File: src/rtl/rename_alloc_ctrl_pkg.sv
// Shared rename-allocation types: FSM encoding and architectural register constants.
package rename_alloc_ctrl_pkg;

  localparam int ARCH_REGS  = 32;
  localparam int VREG_WIDTH = 5;

  typedef enum logic [0:0] {
    RN_RUN     = 1'b0,
    RN_RECOVER = 1'b1
  } rn_state_e;

endpackage

File: src/rtl/rename_alloc_ctrl_free_fifo.sv
// Circular free list of physical registers. It comes out of reset holding pregs BASE..BASE+DEPTH-1,
// with head at slot 0. Push and pop may happen in the same cycle.
module preg_free_fifo #(
  parameter int PAW   = 6,
  parameter int DEPTH = 32,
  parameter int BASE  = 32
) (
  input  logic           clk,
  input  logic           rst_n,
  input  logic           push,
  input  logic [PAW-1:0] push_data,
  input  logic           pop,
  output logic [PAW-1:0] head_data,
  output logic [PAW:0]   count
);

  localparam int PW = $clog2(DEPTH);
  localparam logic [PW-1:0] PTR_ONE    = PW'(1);
  localparam logic [PAW:0]  COUNT_FULL = (PAW+1)'(DEPTH);

  logic [PAW-1:0] mem_r [DEPTH];
  logic [PW-1:0]  head_r;
  logic [PW-1:0]  tail_r;
  logic [PAW:0]   count_r;

  // The list is full at reset, so tail starts equal to head and both pointers wrap naturally.
  always_ff @(posedge clk or negedge rst_n) begin
    if (!rst_n) begin
      for (int i = 0; i < DEPTH; i++) begin
        mem_r[i] <= PAW'(BASE + i);
      end
      head_r  <= '0;
      tail_r  <= '0;
      count_r <= COUNT_FULL;
    end else begin
      if (push) begin
        mem_r[tail_r] <= push_data;
        tail_r        <= tail_r + PTR_ONE;
      end
      if (pop) begin
        head_r <= head_r + PTR_ONE;
      end
      count_r <= count_r + {{PAW{1'b0}}, push} - {{PAW{1'b0}}, pop};
    end
  end

  assign head_data = mem_r[head_r];
  assign count     = count_r;

endmodule

File: src/rtl/rename_alloc_ctrl.sv
// Allocates a physical destination register and an active-list slot for each renamed instruction.
// Retires entries at the head. On a flush it unwinds entries youngest-first from the tail.
module rename_alloc_ctrl
  import rename_alloc_ctrl_pkg::*;
#(
  parameter int PREG_ADDR_WIDTH = 6,
  parameter int FREE_LIST_WIDTH = 3
) (
  input  logic                        clk,
  input  logic                        rst_n,
  input  logic                        alloc_req,
  input  logic [VREG_WIDTH-1:0]       alloc_vreg,
  input  logic [PREG_ADDR_WIDTH-1:0]  alloc_old_preg,
  output logic                        alloc_grant,
  output logic [PREG_ADDR_WIDTH-1:0]  alloc_preg,
  output logic [FREE_LIST_WIDTH-1:0]  alloc_index,
  output logic                        stall_out,
  input  logic                        commit_valid,
  input  logic                        global_flush,
  output logic                        recover_valid,
  output logic [VREG_WIDTH-1:0]       recover_vreg,
  output logic [PREG_ADDR_WIDTH-1:0]  recover_old_preg,
  output logic                        busy,
  output logic [PREG_ADDR_WIDTH:0]    fl_count
);

  localparam int PAW      = PREG_ADDR_WIDTH;
  localparam int FLW      = FREE_LIST_WIDTH;
  localparam int FL_DEPTH = 2**PAW - ARCH_REGS;
  localparam int AL_DEPTH = 2**FLW;
  localparam logic [FLW:0]   AL_FULL  = {1'b1, {FLW{1'b0}}};
  localparam logic [FLW:0]   AL_LAST  = {{FLW{1'b0}}, 1'b1};
  localparam logic [FLW-1:0] AL_ONE   = {{(FLW-1){1'b0}}, 1'b1};

  rn_state_e             state_r;
  logic [FLW-1:0]        al_head_r;
  logic [FLW-1:0]        al_tail_r;
  logic [FLW:0]          al_count_r;
  logic [VREG_WIDTH-1:0] al_vreg_r [AL_DEPTH];
  logic [PAW-1:0]        al_old_r  [AL_DEPTH];
  logic [PAW-1:0]        al_new_r  [AL_DEPTH];

  logic [FLW-1:0] rec_idx_s;
  logic           grant_s;
  logic           commit_s;
  logic           recover_s;
  logic           push_s;
  logic [PAW-1:0] push_data_s;
  logic [PAW-1:0] head_preg_s;
  logic [PAW:0]   fl_count_s;

  preg_free_fifo #(
    .PAW   (PAW),
    .DEPTH (FL_DEPTH),
    .BASE  (ARCH_REGS)
  ) u_free_fifo (
    .clk       (clk),
    .rst_n     (rst_n),
    .push      (push_s),
    .push_data (push_data_s),
    .pop       (grant_s),
    .head_data (head_preg_s),
    .count     (fl_count_s)
  );

  // Grant uses registered counts, so a preg freed this cycle is not visible to this cycle's alloc.
  always_comb begin
    rec_idx_s = al_tail_r - AL_ONE;
    recover_s = (state_r == RN_RECOVER);
    grant_s   = (state_r == RN_RUN) && alloc_req && !global_flush &&
                (fl_count_s != '0) && (al_count_r != AL_FULL);
    commit_s  = (state_r == RN_RUN) && commit_valid && (al_count_r != '0);
    push_s    = commit_s || recover_s;
    if (recover_s) begin
      push_data_s = al_new_r[rec_idx_s];
    end else begin
      push_data_s = al_old_r[al_head_r];
    end
  end

  assign alloc_grant      = grant_s;
  assign alloc_preg       = head_preg_s;
  assign alloc_index      = al_tail_r;
  assign stall_out        = alloc_req && !grant_s;
  assign recover_valid    = recover_s;
  assign recover_vreg     = recover_s ? al_vreg_r[rec_idx_s] : '0;
  assign recover_old_preg = recover_s ? al_old_r[rec_idx_s] : '0;
  assign busy             = recover_s;
  assign fl_count         = fl_count_s;

  // Control FSM. In RECOVER it pops one entry per cycle from the tail until the list is empty.
  always_ff @(posedge clk or negedge rst_n) begin
    if (!rst_n) begin
      state_r    <= RN_RUN;
      al_head_r  <= '0;
      al_tail_r  <= '0;
      al_count_r <= '0;
    end else begin
      case (state_r)
        RN_RUN: begin
          if (grant_s) begin
            al_tail_r <= al_tail_r + AL_ONE;
          end
          if (commit_s) begin
            al_head_r <= al_head_r + AL_ONE;
          end
          al_count_r <= al_count_r + {{FLW{1'b0}}, grant_s} - {{FLW{1'b0}}, commit_s};
          // A same-cycle commit retires first; only the entries left over are unwound.
          if (global_flush && (al_count_r != {{FLW{1'b0}}, commit_s})) begin
            state_r <= RN_RECOVER;
          end
        end
        RN_RECOVER: begin
          al_tail_r  <= rec_idx_s;
          al_count_r <= al_count_r - AL_LAST;
          if (al_count_r == AL_LAST) begin
            state_r <= RN_RUN;
          end
        end
        default: begin
          state_r <= RN_RUN;
        end
      endcase
    end
  end

  // Active-list payload is captured at the tail slot on each grant.
  always_ff @(posedge clk) begin
    if (grant_s) begin
      al_vreg_r[al_tail_r] <= alloc_vreg;
      al_old_r[al_tail_r]  <= alloc_old_preg;
      al_new_r[al_tail_r]  <= head_preg_s;
    end
  end

endmodule

File: config.mk
export PLATFORM = asap7
export DESIGN_NAME = rename_alloc_ctrl
export DESIGN_NICKNAME = d
export VERILOG_FILES = /design/src/rtl/rename_alloc_ctrl_pkg.sv /design/src/rtl/rename_alloc_ctrl_free_fifo.sv /design/src/rtl/rename_alloc_ctrl.sv
export SDC_FILE = /design/constraint.sdc
export NUM_CORES = 1
export LEC_CHECK = 0
export ABC_AREA = 1
export BUFFER_PORTS_ARGS = -buffer_cell BUFx2_ASAP7_75t_R
export CAP_MARGIN = 20
export CORE_ASPECT_RATIO = 0.75
export CORE_MARGIN = 0.75
export CORE_UTILIZATION = 32
export CORNER = TC
export DETAILED_ROUTE_END_ITERATION = 8
export GPL_TIMING_DRIVEN = 0
export PLACE_DENSITY = 0.48
export SLEW_MARGIN = 5
export SYNTH_ARGS = -nofsm -noshare
export SYNTH_HDL_FRONTEND = slang
export SYNTH_SLANG_ARGS = --single-unit
File: constraint.sdc
# times in ps, capacitances in fF
create_clock -name clk -period 1030 [get_ports clk]
set_input_delay 103 -clock clk [delete_from_list [all_inputs] [get_ports clk]]
set_output_delay 103 -clock clk [all_outputs]
set_load 1 [all_outputs]
==> PnR_summary.wiki, run 1 <==
{| class="wikitable"
! Metric !! Value
|-
| Routed vias/inst || 7.441
|-
| Final max-slew violation count || 0
|-
| Sequential share of the synthesized area || 0.4164
|-
| Worst path setup slack after routing || 430.2 ps
|-
| Vias after detailed routing || 20330
|-
| Critical Path Source Type || flop
|-
| Clock Path Buffers || 3
|-
| Max-capacitance violation count || 0
|-
| Maximum number of pins on one net before global-route repair || 76
|-
| Number of clock buffers inserted by TritonCTS || 22
|-
| Final standard cell utilization of the core || 0.3546
|-
| Cell variety after synth || 46
|-
| Leakage || 0.2327 uW
|-
| Core region area || 917.9 um2
|-
| Avg Synthesized Cell Area || 0.1355 um2
|-
| Share of layout cells above drive strength 1 || 0.1736
|-
| Power Density || 8752 nW/um2
|-
| Critical path required time || 927 ps
|-
| Area growth from synthesis to layout || 10.14%
|-
| Detailed-route wire length per cell || 2.963 um
|-
| Type of the setup path with the least slack || reg2out
|-
| Number of post-CTS setup repair buffers || 0
|-
| Post-Place Setup Slack || 542.8 ps
|-
| Clock tree sinks || 356
|-
| Maximum level of the CTS H-tree || 1
|-
| Most common cell after layout, fill and taps aside || NOR2x1_ASAP7_75t_R
|-
| Remaining global-route overflow || 0
|-
| Gp weighted congestion || 0.5690
|-
| Initial core utilization || 0.3220
|-
| Final setup skew || 10.93 ps
|-
| Post-synth top flop || DFFASRHQNx1_ASAP7_75t_R
|-
| Result of the run || finished, final reports clean
|-
| Final routed DRC violation total || 0
|-
| Number of buffers inserted by hold repair at cts || 0
|-
| Total I/O pin count || 47
|-
| Worst min path class || in2async
|-
| Area contributors post-synth || DFFASRHQNx1_ASAP7_75t_R 28%, DFFHQNx1_ASAP7_75t_R 13%, AOI21x1_ASAP7_75t_R 12%, NOR2x1_ASAP7_75t_R 11%, AO21x1_ASAP7_75t_R 5.0%
|-
| Remaining antenna violation count after routing || 0
|-
| Slowest library cell on the worst path || OAI22x1_ASAP7_75t_R
|-
| Setup repair after global routing missed its margin || no
|-
| Headroom to the max-slew limit || 0.5145
|-
| First DRT Iteration DRCs || 385
|-
| Maximum fanout encountered on the critical timing path || 10
|-
| Portion of synthesized cell area occupied by the leading cell type || 0.2822
|-
| Post-synthesis cell area || 295.5 um2
|-
| Core Rows || 97
|-
| Number of input and output port buffers inserted || 46
|-
| Tmin final || 599.8 ps
|-
| Final design area excluding fillers || 325.5 um2
|-
| Final Cycle Share || 0.5823
|-
| Slew of the pin with the lowest slew margin || 155.4 ps
|-
| Placed standard-cell area || 316.9 um2
|-
| DP Wirelength || 5.857 mm
|-
| Share of flip-flops with an asynchronous set or reset || 0.6180
|-
| Register bit count reported by yosys || 356
|-
| Die extent in y || 27.82 um
|-
| Setup-failing EPs final || 0
|-
| Clock insertion delay at the later pin of the skew report || 98 ps
|-
| CTS clock-pin slew for the worst setup and hold paths || 18 ps
|-
| Total of fill cells in the finished design || 4375
|-
| Final-layout setup total negative slack || 0 ps
|-
| DR pass1 iterations || 7
|-
| Overall track demand over capacity in global routing || 0.09473
|-
| Synth area leader || DFFASRHQNx1_ASAP7_75t_R
|-
| Fin. Hold Viols || 0
|-
| CTS tree || done
|-
| Number of instances in the placed design || 2692
|-
| Number of non-filler instances in the completed layout || 2732
|-
| Number of warnings reported in the yosys synthesis log || 1
|-
| Top library cells by usage in the layout, fill and taps aside || 360 x NOR2x1_ASAP7_75t_R, 329 x INVx1_ASAP7_75t_R, 304 x AOI21x1_ASAP7_75t_R
|-
| Worst Setup End Kind || output pin
|-
| Delay of the slowest cell on the worst path || 66 ps
|-
| Cells resized by post-CTS repair || 0
|-
| Die width || 36.59 um
|-
| Worst Path Buf+Inv || 5
|-
| Antenna diode instance count || 0
|-
| Aggregate routed wire length || 8.094 mm
|-
| Worst EP arrival || 497 ps
|-
| List of cells traversed by the critical path || BUFx3 -> BUFx2 -> NOR2x1 -> INVx1 -> NOR2x1 -> AOI211x1 -> OAI21x1 -> OAI22x1 -> INVx1 -> BUFx2
|-
| Post-Synthesis Cells || 2181
|-
| Wire length of the first global-routing pass || 11.55 mm
|-
| Final-stage net count || 2491
|-
| Vias in the first global route || 17320
|-
| Die Footprint || 1018 um2
|-
| Crit-path leading delay family || buffers and inverters
|-
| Worst-case vdd ir drop || 2.487 mV
|-
| Peak Freq || 1667 MHz
|-
| CTS root buf || BUFx8_ASAP7_75t_R
|}
flip-flops by register name, summed over array words and instances, names as in the netlist:
signal	count
alloc_index	3
u_free_fifo.mem_r	192
u_free_fifo.head_r	5
al_vreg_r	40
u_free_fifo.tail_r	5
busy	1
al_head_r	3
u_free_fifo.count	7
al_old_r	48
al_count_r	4
al_new_r	48
metal layers:
metal	track usage	wire [um]	share of wire
M2	0.2705	3888	0.48
M7	0	0	0
M5	0.008142	109	0.013
M4	0.02339	715	0.088
M3	0.1637	3380	0.42
M6	0	0	0
worst register-to-register path: cells and delay by family, from the launching register on:
family          cells  stage delay [ps]
compound gates      2               42
xor+xnor            2               73
flops               1               57
fa+ha+maj           1               25
buf+inv             4              112
simple gates        5              114
cells by family (layout without fill, tap and decap cells):
group | Yosys count | in the layout | share of synthesized area
buf+inv | 498 | 587 | 0.1155
other cells | 1 | 220 | 0.0001480
simple gates | 568 | 568 | 0.1776
fa+ha+maj | 2 | 2 | 0.001381
xor+xnor | 29 | 29 | 0.01579
compound gates | 727 | 727 | 0.2731
flops | 356 | 356 | 0.4164
final cells by class:
type,instances,area (um2),share of cell area
multi-input combinational,1326,138.3,0.4249
sequential,356,123.1,0.3781
buffer,161,19.22,0.05904
inverter,337,14.92,0.04583
tie,220,9.623,0.02957
clock buffer,27,7.480,0.02298
tap,243,7.086,0.02177
timing repair buffer,49,4.768,0.01465
clock inverter,13,1.050,0.003225
synthesized netlist by cell type (all sizes together), types with 28 or more instances:
| cell | instances |
|---|---|
| NOR2 | 394 |
| INV | 337 |
| AOI21 | 304 |
| DFFASRHQN | 220 |
| AO21 | 169 |
| BUF | 161 |
| DFFHQN | 136 |
| NAND2 | 121 |
| OA21 | 89 |
| OAI21 | 74 |
| AO22 | 42 |
| AO221 | 28 |
worst paths after layout:
check / from / endpoint / slack (ps) / cells after the start
max in group asynchronous: rst_n / u_free_fifo.mem_r[158] / 779 / 4
hold reg to reg: al_new_r[3][4] / al_new_r[3][4] / 65 / 3
hold / removal: rst_n / u_free_fifo.mem_r[51] / 7 / 1
min in group clk: global_flush / busy / 35 / 3
setup / recovery: u_free_fifo.head_r[1] / alloc_preg[0] / 430 / 10
setup reg to reg: busy / u_free_fifo.count[6] / 587 / 14
per-stage QoR:
step                      hold slack [ps]  power, uW
after global routing                1.211       2961
final                               6.609       2848
after CTS                           3.582       2859
after floorplan                     62.97       2208
after global placement              64.30       2537
after detailed placement            64.42       2545
power by group:
part	internal [uW]	switching, uW
logic	653	1050
registers	740	92.2
clock network	158	157
total	1550	1300
Power figures use the tool's default switching activity.
==> run 2: changes to the inputs <==
--- a/config.mk
+++ b/config.mk
@@ -5,7 +5,7 @@
 export SDC_FILE = /design/constraint.sdc
 export NUM_CORES = 1
 export LEC_CHECK = 0
-export ABC_AREA = 1
+export ABC_AREA = 0
 export BUFFER_PORTS_ARGS = -buffer_cell BUFx2_ASAP7_75t_R
 export CAP_MARGIN = 20
 export CORE_ASPECT_RATIO = 0.75
@@ -14,7 +14,7 @@
 export CORNER = TC
 export DETAILED_ROUTE_END_ITERATION = 8
 export GPL_TIMING_DRIVEN = 0
-export PLACE_DENSITY = 0.48
+export PLACE_DENSITY = 0.49
 export SLEW_MARGIN = 5
 export SYNTH_ARGS = -nofsm -noshare
 export SYNTH_HDL_FRONTEND = slang
==> constraint.sdc (replaced) <==
# times in ps, capacitances in fF
create_clock -name clk -period 530 [get_ports clk]
set_input_delay 53 -clock clk [delete_from_list [all_inputs] [get_ports clk]]
set_output_delay 53 -clock clk [all_outputs]
set_load 1 [all_outputs]
==> PnR_summary.wiki, run 2 <==
{| class="wikitable"
! Metric !! Value
|-
| Final design area excluding fillers || 309.0 um2
|-
| Final-stage net count || 2322
|-
| Vias in the first global route || 17350
|-
| Area growth from synthesis to layout || 11.30%
|-
| Area contributors post-synth || DFFASRHQNx1_ASAP7_75t_R 30%, DFFHQNx1_ASAP7_75t_R 14%, NAND2x1_ASAP7_75t_R 11%, OA21x2_ASAP7_75t_R 9.9%, AO21x1_ASAP7_75t_R 6.9%
|-
| Maximum number of pins on one net before global-route repair || 71
|-
| Post-synthesis cell area || 277.6 um2
|-
| Worst-case vdd ir drop || 4.574 mV
|-
| Overall track demand over capacity in global routing || 0.09531
|-
| CTS tree || done
|-
| Register bit count reported by yosys || 356
|-
| Post-synth top flop || DFFASRHQNx1_ASAP7_75t_R
|-
| Core region area || 862.1 um2
|-
| Remaining antenna violation count after routing || 0
|-
| Total Power || 5306 uW
|-
| Amount of wire on M4 after detailed routing || 779 um
|-
| Die width || 35.51 um
|-
| Final routed DRC violation total || 0
|-
| Number of clock buffers inserted by TritonCTS || 22
|-
| Critical path required time || 477 ps
|-
| Worst Setup End Kind || output pin
|-
| DR pass1 iterations || 4
|-
| Die extent in y || 27.01 um
|-
| Result of the run || finished, final reports clean
|-
| Post-Synthesis Cells || 1996
|-
| Routed vias/inst || 7.881
|-
| Number of flip-flops under the largest register name || 192
|-
| Initial core utilization || 0.3220
|-
| Share of flip-flops with an asynchronous set or reset || 0.6180
|-
| Avg Synthesized Cell Area || 0.1391 um2
|-
| Total I/O pin count || 47
|-
| Power Density || 17170 nW/um2
|-
| Number of input and output port buffers inserted || 46
|-
| Maximum level of the CTS H-tree || 1
|-
| Final setup skew || 11.44 ps
|-
| Share of layout cells above drive strength 1 || 0.3384
|-
| Number of warnings reported in the yosys synthesis log || 1
|-
| Sequential share of the synthesized area || 0.4433
|-
| Clock Path Buffers || 3
|-
| CTS root buf || BUFx8_ASAP7_75t_R
|-
| Total of fill cells in the finished design || 4171
|-
| Top reg by flops || u_free_fifo.mem_r
|-
| Vias after detailed routing || 20150
|-
| First DRT Iteration DRCs || 439
|-
| Max-capacitance violation count || 0
|-
| Synth area leader || DFFASRHQNx1_ASAP7_75t_R
|-
| Most common cell after layout, fill and taps aside || NAND2x1_ASAP7_75t_R
|-
| Clock tree sinks || 356
|-
| M2 Wirelength || 3.735 mm
|-
| Gp weighted congestion || 0.5839
|-
| Peak Freq || 1965 MHz
|-
| Detailed-route wire length per cell || 3.046 um
|-
| Critical Path Source Type || flop
|-
| Headroom to the max-slew limit || 0.3688
|-
| Placed standard-cell area || 298.8 um2
|-
| Worst path setup slack after routing || 21.08 ps
|-
| DP Wirelength || 5.601 mm
|-
| Setup-failing EPs final || 0
|-
| Cell variety after synth || 37
|-
| M3 wire length || 3.165 mm
|-
| Remaining global-route overflow || 0
|-
| Wire length of the first global-routing pass || 11.14 mm
|-
| Number of instances in the placed design || 2500
|-
| Final max-slew violation count || 0
|-
| CTS clock-pin slew for the worst setup and hold paths || 17 ps
|-
| Die Footprint || 959.0 um2
|-
| Final Cycle Share || 0.9602
|-
| Worst reg2reg path depth || 12
|-
| Number of non-filler instances in the completed layout || 2556
|-
| Aggregate routed wire length || 7.785 mm
|-
| Number of post-CTS setup repair buffers || 0
|-
| Portion of synthesized cell area occupied by the leading cell type || 0.3004
|-
| Type of the setup path with the least slack || reg2out
|-
| Clock insertion delay at the later pin of the skew report || 98 ps
|-
| Worst min path class || in2async
|-
| Final-layout setup total negative slack || 0 ps
|-
| Largest regs || u_free_fifo.mem_r: 192 flops, al_new_r: 48 flops, al_old_r: 48 flops
|-
| Most numerous cell in the Yosys netlist || NAND2x1_ASAP7_75t_R
|-
| Tmin final || 508.9 ps
|-
| Post-Place Setup Slack || 56.82 ps
|-
| Leakage || 0.2368 uW
|-
| Top library cells by usage in the layout, fill and taps aside || 360 x NAND2x1_ASAP7_75t_R, 270 x OA21x2_ASAP7_75t_R, 220 x DFFASRHQNx1_ASAP7_75t_R, 220 x TIEHIx1_ASAP7_75t_R, 218 x AO21x1_ASAP7_75t_R
|-
| Slew of the pin with the lowest slew margin || 202.0 ps
|-
| Core Rows || 94
|-
| Top post-synthesis cells by count || 360 x NAND2x1_ASAP7_75t_R, 270 x OA21x2_ASAP7_75t_R, 220 x DFFASRHQNx1_ASAP7_75t_R
|-
| Fin. Hold Viols || 0
|-
| Antenna diode instance count || 0
|-
| Maximum fanout encountered on the critical timing path || 10
|-
| Worst EP arrival || 456 ps
|-
| Setup repair after global routing missed its margin || no
|}
==> run 2: changes by cell type after synthesis, sizes merged, moves of 49 or more <==
cell / previous run / this run
AOI21: 304 / 1
NOR2: 394 / 90
NAND2: 121 / 360
INV: 337 / 143
OA21: 89 / 270
OA211: 2 / 115
AO21: 169 / 218
OAI21: 74 / 25
==> run 2: cells by family after synthesis <==
group | count (synthesis) | synth area share
xor gates and xnor gates | 27 | 0.01565
DFF | 356 | 0.4433
and+or+nand+nor | 613 | 0.1947
AOI/OAI and AO/OA | 679 | 0.2571
other | 1 | 0.0001576
buffers and inverters | 318 | 0.08761
adders and majority gates | 2 | 0.001471
==> run 2: per-stage QoR <==
stage / hold slack (ps) / utilization
floorplan: 26.33 / -
global placement: 65.23 / 0.3450
detailed placement: 55.90 / 0.3467
CTS: 2.035 / 0.3584
global route: 0.7943 / 0.3584
finish: 2.796 / 0.3584
==> run 2: layout make-up <==
| type | count | area [um2] | share of cell area |
|---|---|---|---|
| Tap cell | 236 | 6.882 | 0.02227 |
| Timing Repair Buffer | 65 | 5.934 | 0.01921 |
| Multi-Input combinational cell | 1321 | 130.2 | 0.4214 |
| Clock inverter | 6 | 0.4082 | 0.001321 |
| Inverter | 143 | 6.328 | 0.02048 |
| Tie cell | 220 | 9.623 | 0.03115 |
| Buffer | 175 | 18.01 | 0.05828 |
| Sequential cell | 356 | 123.1 | 0.3983 |
| Clock buffer | 34 | 8.544 | 0.02765 |
==> run 2: repair_timing <==
item | 4_1_cts | 5_1_grt
hold buffers | 16 | 0
endpoints found under the hold margin | 134 | 0
endpoints found under the setup margin | 0 | 1
gates resized for setup | 0 | 1
==> run 2: path summary, 6_finish.rpt <==
check | from | to | slack, ps
worst max-delay path | u_free_fifo.head_r[2] | alloc_preg[2] | 21
min in group clk | alloc_old_preg[5] | al_old_r[1][5] | 9
worst max register to register | u_free_fifo.count[1] | u_free_fifo.count[4] | 52
max in group asynchronous | rst_n | u_free_fifo.mem_r[164] | 315
worst min register to register | al_new_r[0][4] | al_new_r[0][4] | 65
worst min-delay path | rst_n | u_free_fifo.mem_r[86] | 3
==> run 2: worst max-delay path, cell delays in order (launching register included) <==
cell and delay (ps):
DFFASRHQNx1_ASAP7_75t_R 69, BUFx2_ASAP7_75t_R 44, AND2x2_ASAP7_75t_R 41, BUFx2_ASAP7_75t_R 47, AOI221x1_ASAP7_75t_R 37, AO22x1_ASAP7_75t_R 38, OA21x2_ASAP7_75t_R 28, BUFx4f_ASAP7_75t_R 24
BUFx2_ASAP7_75t_R 24
==> run 2: power by group <==
group,internal [uW],switching (uW),total [uW]
registers,1420,294,1710
logic,1450,1510,2960
clock network,337,294,632
==> run 2: routing by layer <==
metal | share of wire | up-vias | global-route usage
M1 | - | 7065 | -
M2 | 0.48 | 11730 | 0.2728
M3 | 0.41 | 1256 | 0.1615
M4 | 0.10 | 88 | 0.02647
M5 | 0.013 | 2 | 0.008993
M6 | 0 | 0 | 0
M7 | 0 | - | 0
==> run 3: changes to the inputs <==
--- a/config.mk
+++ b/config.mk
@@ -14,7 +14,8 @@
 export CORNER = TC
 export DETAILED_ROUTE_END_ITERATION = 8
 export GPL_TIMING_DRIVEN = 0
-export PLACE_DENSITY = 0.49
+export PLACE_DENSITY = 0.48
+export RECOVER_POWER = 100
 export SLEW_MARGIN = 5
 export SYNTH_ARGS = -nofsm -noshare
 export SYNTH_HDL_FRONTEND = slang
==> constraint.sdc (replaced) <==
# times in ps, capacitances in fF
create_clock -name clk -period 644 [get_ports clk]
set_input_delay 64.4 -clock clk [delete_from_list [all_inputs] [get_ports clk]]
set_output_delay 64.4 -clock clk [all_outputs]
set_load 1 [all_outputs]
==> PnR_summary.wiki, run 3 (synthesis results as in run 2) <==
{| class="wikitable"
! Metric !! Value
|-
| Result of the run || complete, but fails checks
|-
| Failing checks || slew limit
|-
| Peak Freq || 1852 MHz
|-
| CTS tree || done
|-
| Worst-case vdd ir drop || 3.873 mV
|-
| Worst min path class || in2reg
|-
| Type of the setup path with the least slack || reg2reg
|-
| GRT M3 Usage || 0.1593
|-
| Die width || 35.51 um
|-
| Share of layout cells above drive strength 1 || 0.3319
|-
| Setup-failing EPs final || 0
|-
| Number of instances in the placed design || 2500
|-
| Cell type with the highest occurrence count on the critical path || INVx1_ASAP7_75t_R
|-
| Top reg by flops || u_free_fifo.mem_r
|-
| Overall track demand over capacity in global routing || 0.09518
|-
| Core region area || 862.1 um2
|-
| M2 Resource Use GR || 0.2742
|-
| Number of flip-flops under the largest register name || 192
|-
| Clock insertion delay at the later pin of the skew report || 97 ps
|-
| Worst Setup End Kind || flop
|-
| Die Footprint || 959.0 um2
|-
| Final-layout setup total negative slack || 0 ps
|-
| Maximum number of pins on one net before global-route repair || 63
|-
| Remaining antenna violation count after routing || 0
|-
| List of cells traversed by the critical path || BUFx2 -> INVx1 -> OR3x1 -> OR3x1 -> INVx1 -> BUFx2 -> XNOR2x2 -> AND2x2 -> FAx1 -> OR4x1 -> INVx1 -> AO21x1 -> XNOR2x2
|-
| Min-Delay Startpoint || alloc_old_preg[3]
|-
| Clock Path Buffers || 3
|-
| DP Wirelength || 5.558 mm
|-
| Slowest library cell on the worst path || BUFx2_ASAP7_75t_R
|-
| Aggregate routed wire length || 7.782 mm
|-
| Startpoint of the most critical setup path || busy
|-
| Headroom to the max-slew limit || -0.2746
|-
| Worst EP arrival || 620 ps
|-
| Reg-to-reg setup timing slack || 104 ps
|-
| Total I/O pin count || 47
|-
| Setup repair after global routing missed its margin || no
|-
| Most common cell after layout, fill and taps aside || NAND2x1_ASAP7_75t_R
|-
| Wire length of the first global-routing pass || 11.13 mm
|-
| Antenna diode instance count || 0
|-
| Delay of the slowest cell on the worst path || 59 ps
|-
| Top library cells by usage in the layout, fill and taps aside || 360 x NAND2x1_ASAP7_75t_R, 270 x OA21x2_ASAP7_75t_R, 220 x DFFASRHQNx1_ASAP7_75t_R, 220 x TIEHIx1_ASAP7_75t_R, 218 x AO21x1_ASAP7_75t_R
|-
| Final max-slew violation count || 96
|-
| Vias in the first global route || 17010
|-
| Start of the worst register-to-register path || busy
|-
| Hold Path Depth || 2
|-
| Final routed DRC violation total || 0
|-
| Maximum level of the CTS H-tree || 1
|-
| Largest regs || u_free_fifo.mem_r: 192 flops, al_new_r: 48 flops, al_old_r: 48 flops
|-
| Clock tree sinks || 356
|-
| Critical Path Source Type || flop
|-
| Final Cycle Share || 0.8386
|-
| Power Density || 14100 nW/um2
|-
| Worst path setup slack after routing || 103.9 ps
|-
| Number of clock buffers inserted by TritonCTS || 22
|-
| Vias after detailed routing || 20090
|-
| Maximum fanout encountered on the critical timing path || 10
|-
| Worst reg2reg path depth || 13
|-
| Fin. Hold Viols || 0
|-
| Remaining global-route overflow || 0
|-
| Number of non-filler instances in the completed layout || 2550
|-
| Capture endpoint of the worst hold path || al_old_r[2][3]
|-
| GRT M4 Usage || 0.02751
|-
| Tmin final || 540.1 ps
|-
| Cells resized by post-CTS repair || 0
|-
| CTS root buf || BUFx8_ASAP7_75t_R
|-
| Detailed-route wire length per cell || 3.052 um
|-
| Final setup skew || 10.39 ps
|-
| Crit Reg-Reg Endpoint || u_free_fifo.count[4]
|-
| Gr busiest metal || M2
|-
| Slew of the pin with the lowest slew margin || 407.9 ps
|-
| Critical path required time || 724 ps
|-
| Routed vias/inst || 7.879
|-
| Initial core utilization || 0.3220
|-
| Gp weighted congestion || 0.5827
|-
| Post-Place Setup Slack || 164.7 ps
|-
| Final-stage net count || 2317
|-
| Core Rows || 94
|-
| Die extent in y || 27.01 um
|-
| CTS clock-pin slew for the worst setup and hold paths || 18 ps
|-
| Number of input and output port buffers inserted || 46
|-
| Max-capacitance violation count || 0
|-
| DR pass1 iterations || 4
|-
| Leakage || 0.2237 uW
|-
| First DRT Iteration DRCs || 364
|-
| Number of buffers inserted by hold repair at cts || 11
|-
| Number of post-CTS setup repair buffers || 0
|-
| Area growth from synthesis to layout || 9.491%
|}
## run 3: changes by cell type in the layout (fill, tap and decap cells not counted), moves of 5 or more
cell,delta
BUFx2_ASAP7_75t_R,+55
BUFx6f_ASAP7_75t_R,-33
BUFx4f_ASAP7_75t_R,-11
BUFx3_ASAP7_75t_R,-8
AO221x1_ASAP7_75t_R,+6
AO221x2_ASAP7_75t_R,-6
BUFx12f_ASAP7_75t_R,-5
## run 3: worst max path at each step
stage | end | slack, ps
after detailed placement | u_free_fifo.count[4] | 165
after CTS | alloc_preg[5] | 114
after floorplan | u_free_fifo.count[4] | 221
after global placement | u_free_fifo.mem_r[108] | -142
final | u_free_fifo.count[4] | 104
after global routing | u_free_fifo.count[4] | 67
## run 3: metal layers
layer,routed length (um),part of all wire
M6,1,0.00013
M5,99,0.013
M7,0,0
M2,3753,0.48
M3,3165,0.41
M4,762,0.098
## run 3: layout make-up
class                   instances  area, um2
fillers                      4265      558.1
multi-input cells            1321      130.1
flip-flops and latches        356      123.1
plain buffers                 175      14.23
tie cells                     220      9.623
clock buffers                  32      8.558
well taps                     236      6.882
inverters                     143      6.255
repair buffers                 60      4.374
clock inverters                 7     0.9040
## run 3: metrics by stage
step                      power [uW]  area (um2)    util  hold slack, ps
after global placement          3859       297.4  0.3450           65.07
after detailed placement        3860       298.8  0.3467           64.66
after floorplan                 3344       287.2       -           37.73
after global routing            4441       303.9  0.3526           2.186
after CTS                       4399       309.1  0.3586           2.273
final                           4285       303.9  0.3526           6.705
## run 3: report_power, final
group | total [uW] | switching (uW) | leakage [uW] | internal [uW]
Clock | 535 | 251 | 0.0141 | 285
Combinational | 2340 | 1230 | 0.137 | 1110
Sequential | 1410 | 243 | 0.0723 | 1170
## run 3: critical path, delay by kind of cell, from the launching register on
family	cells	cell delay [ps]
compound gates	1	24
xor+xnor	2	75
fa+ha+maj	1	43
buf+inv	5	187
flops	1	54
simple gates	4	138
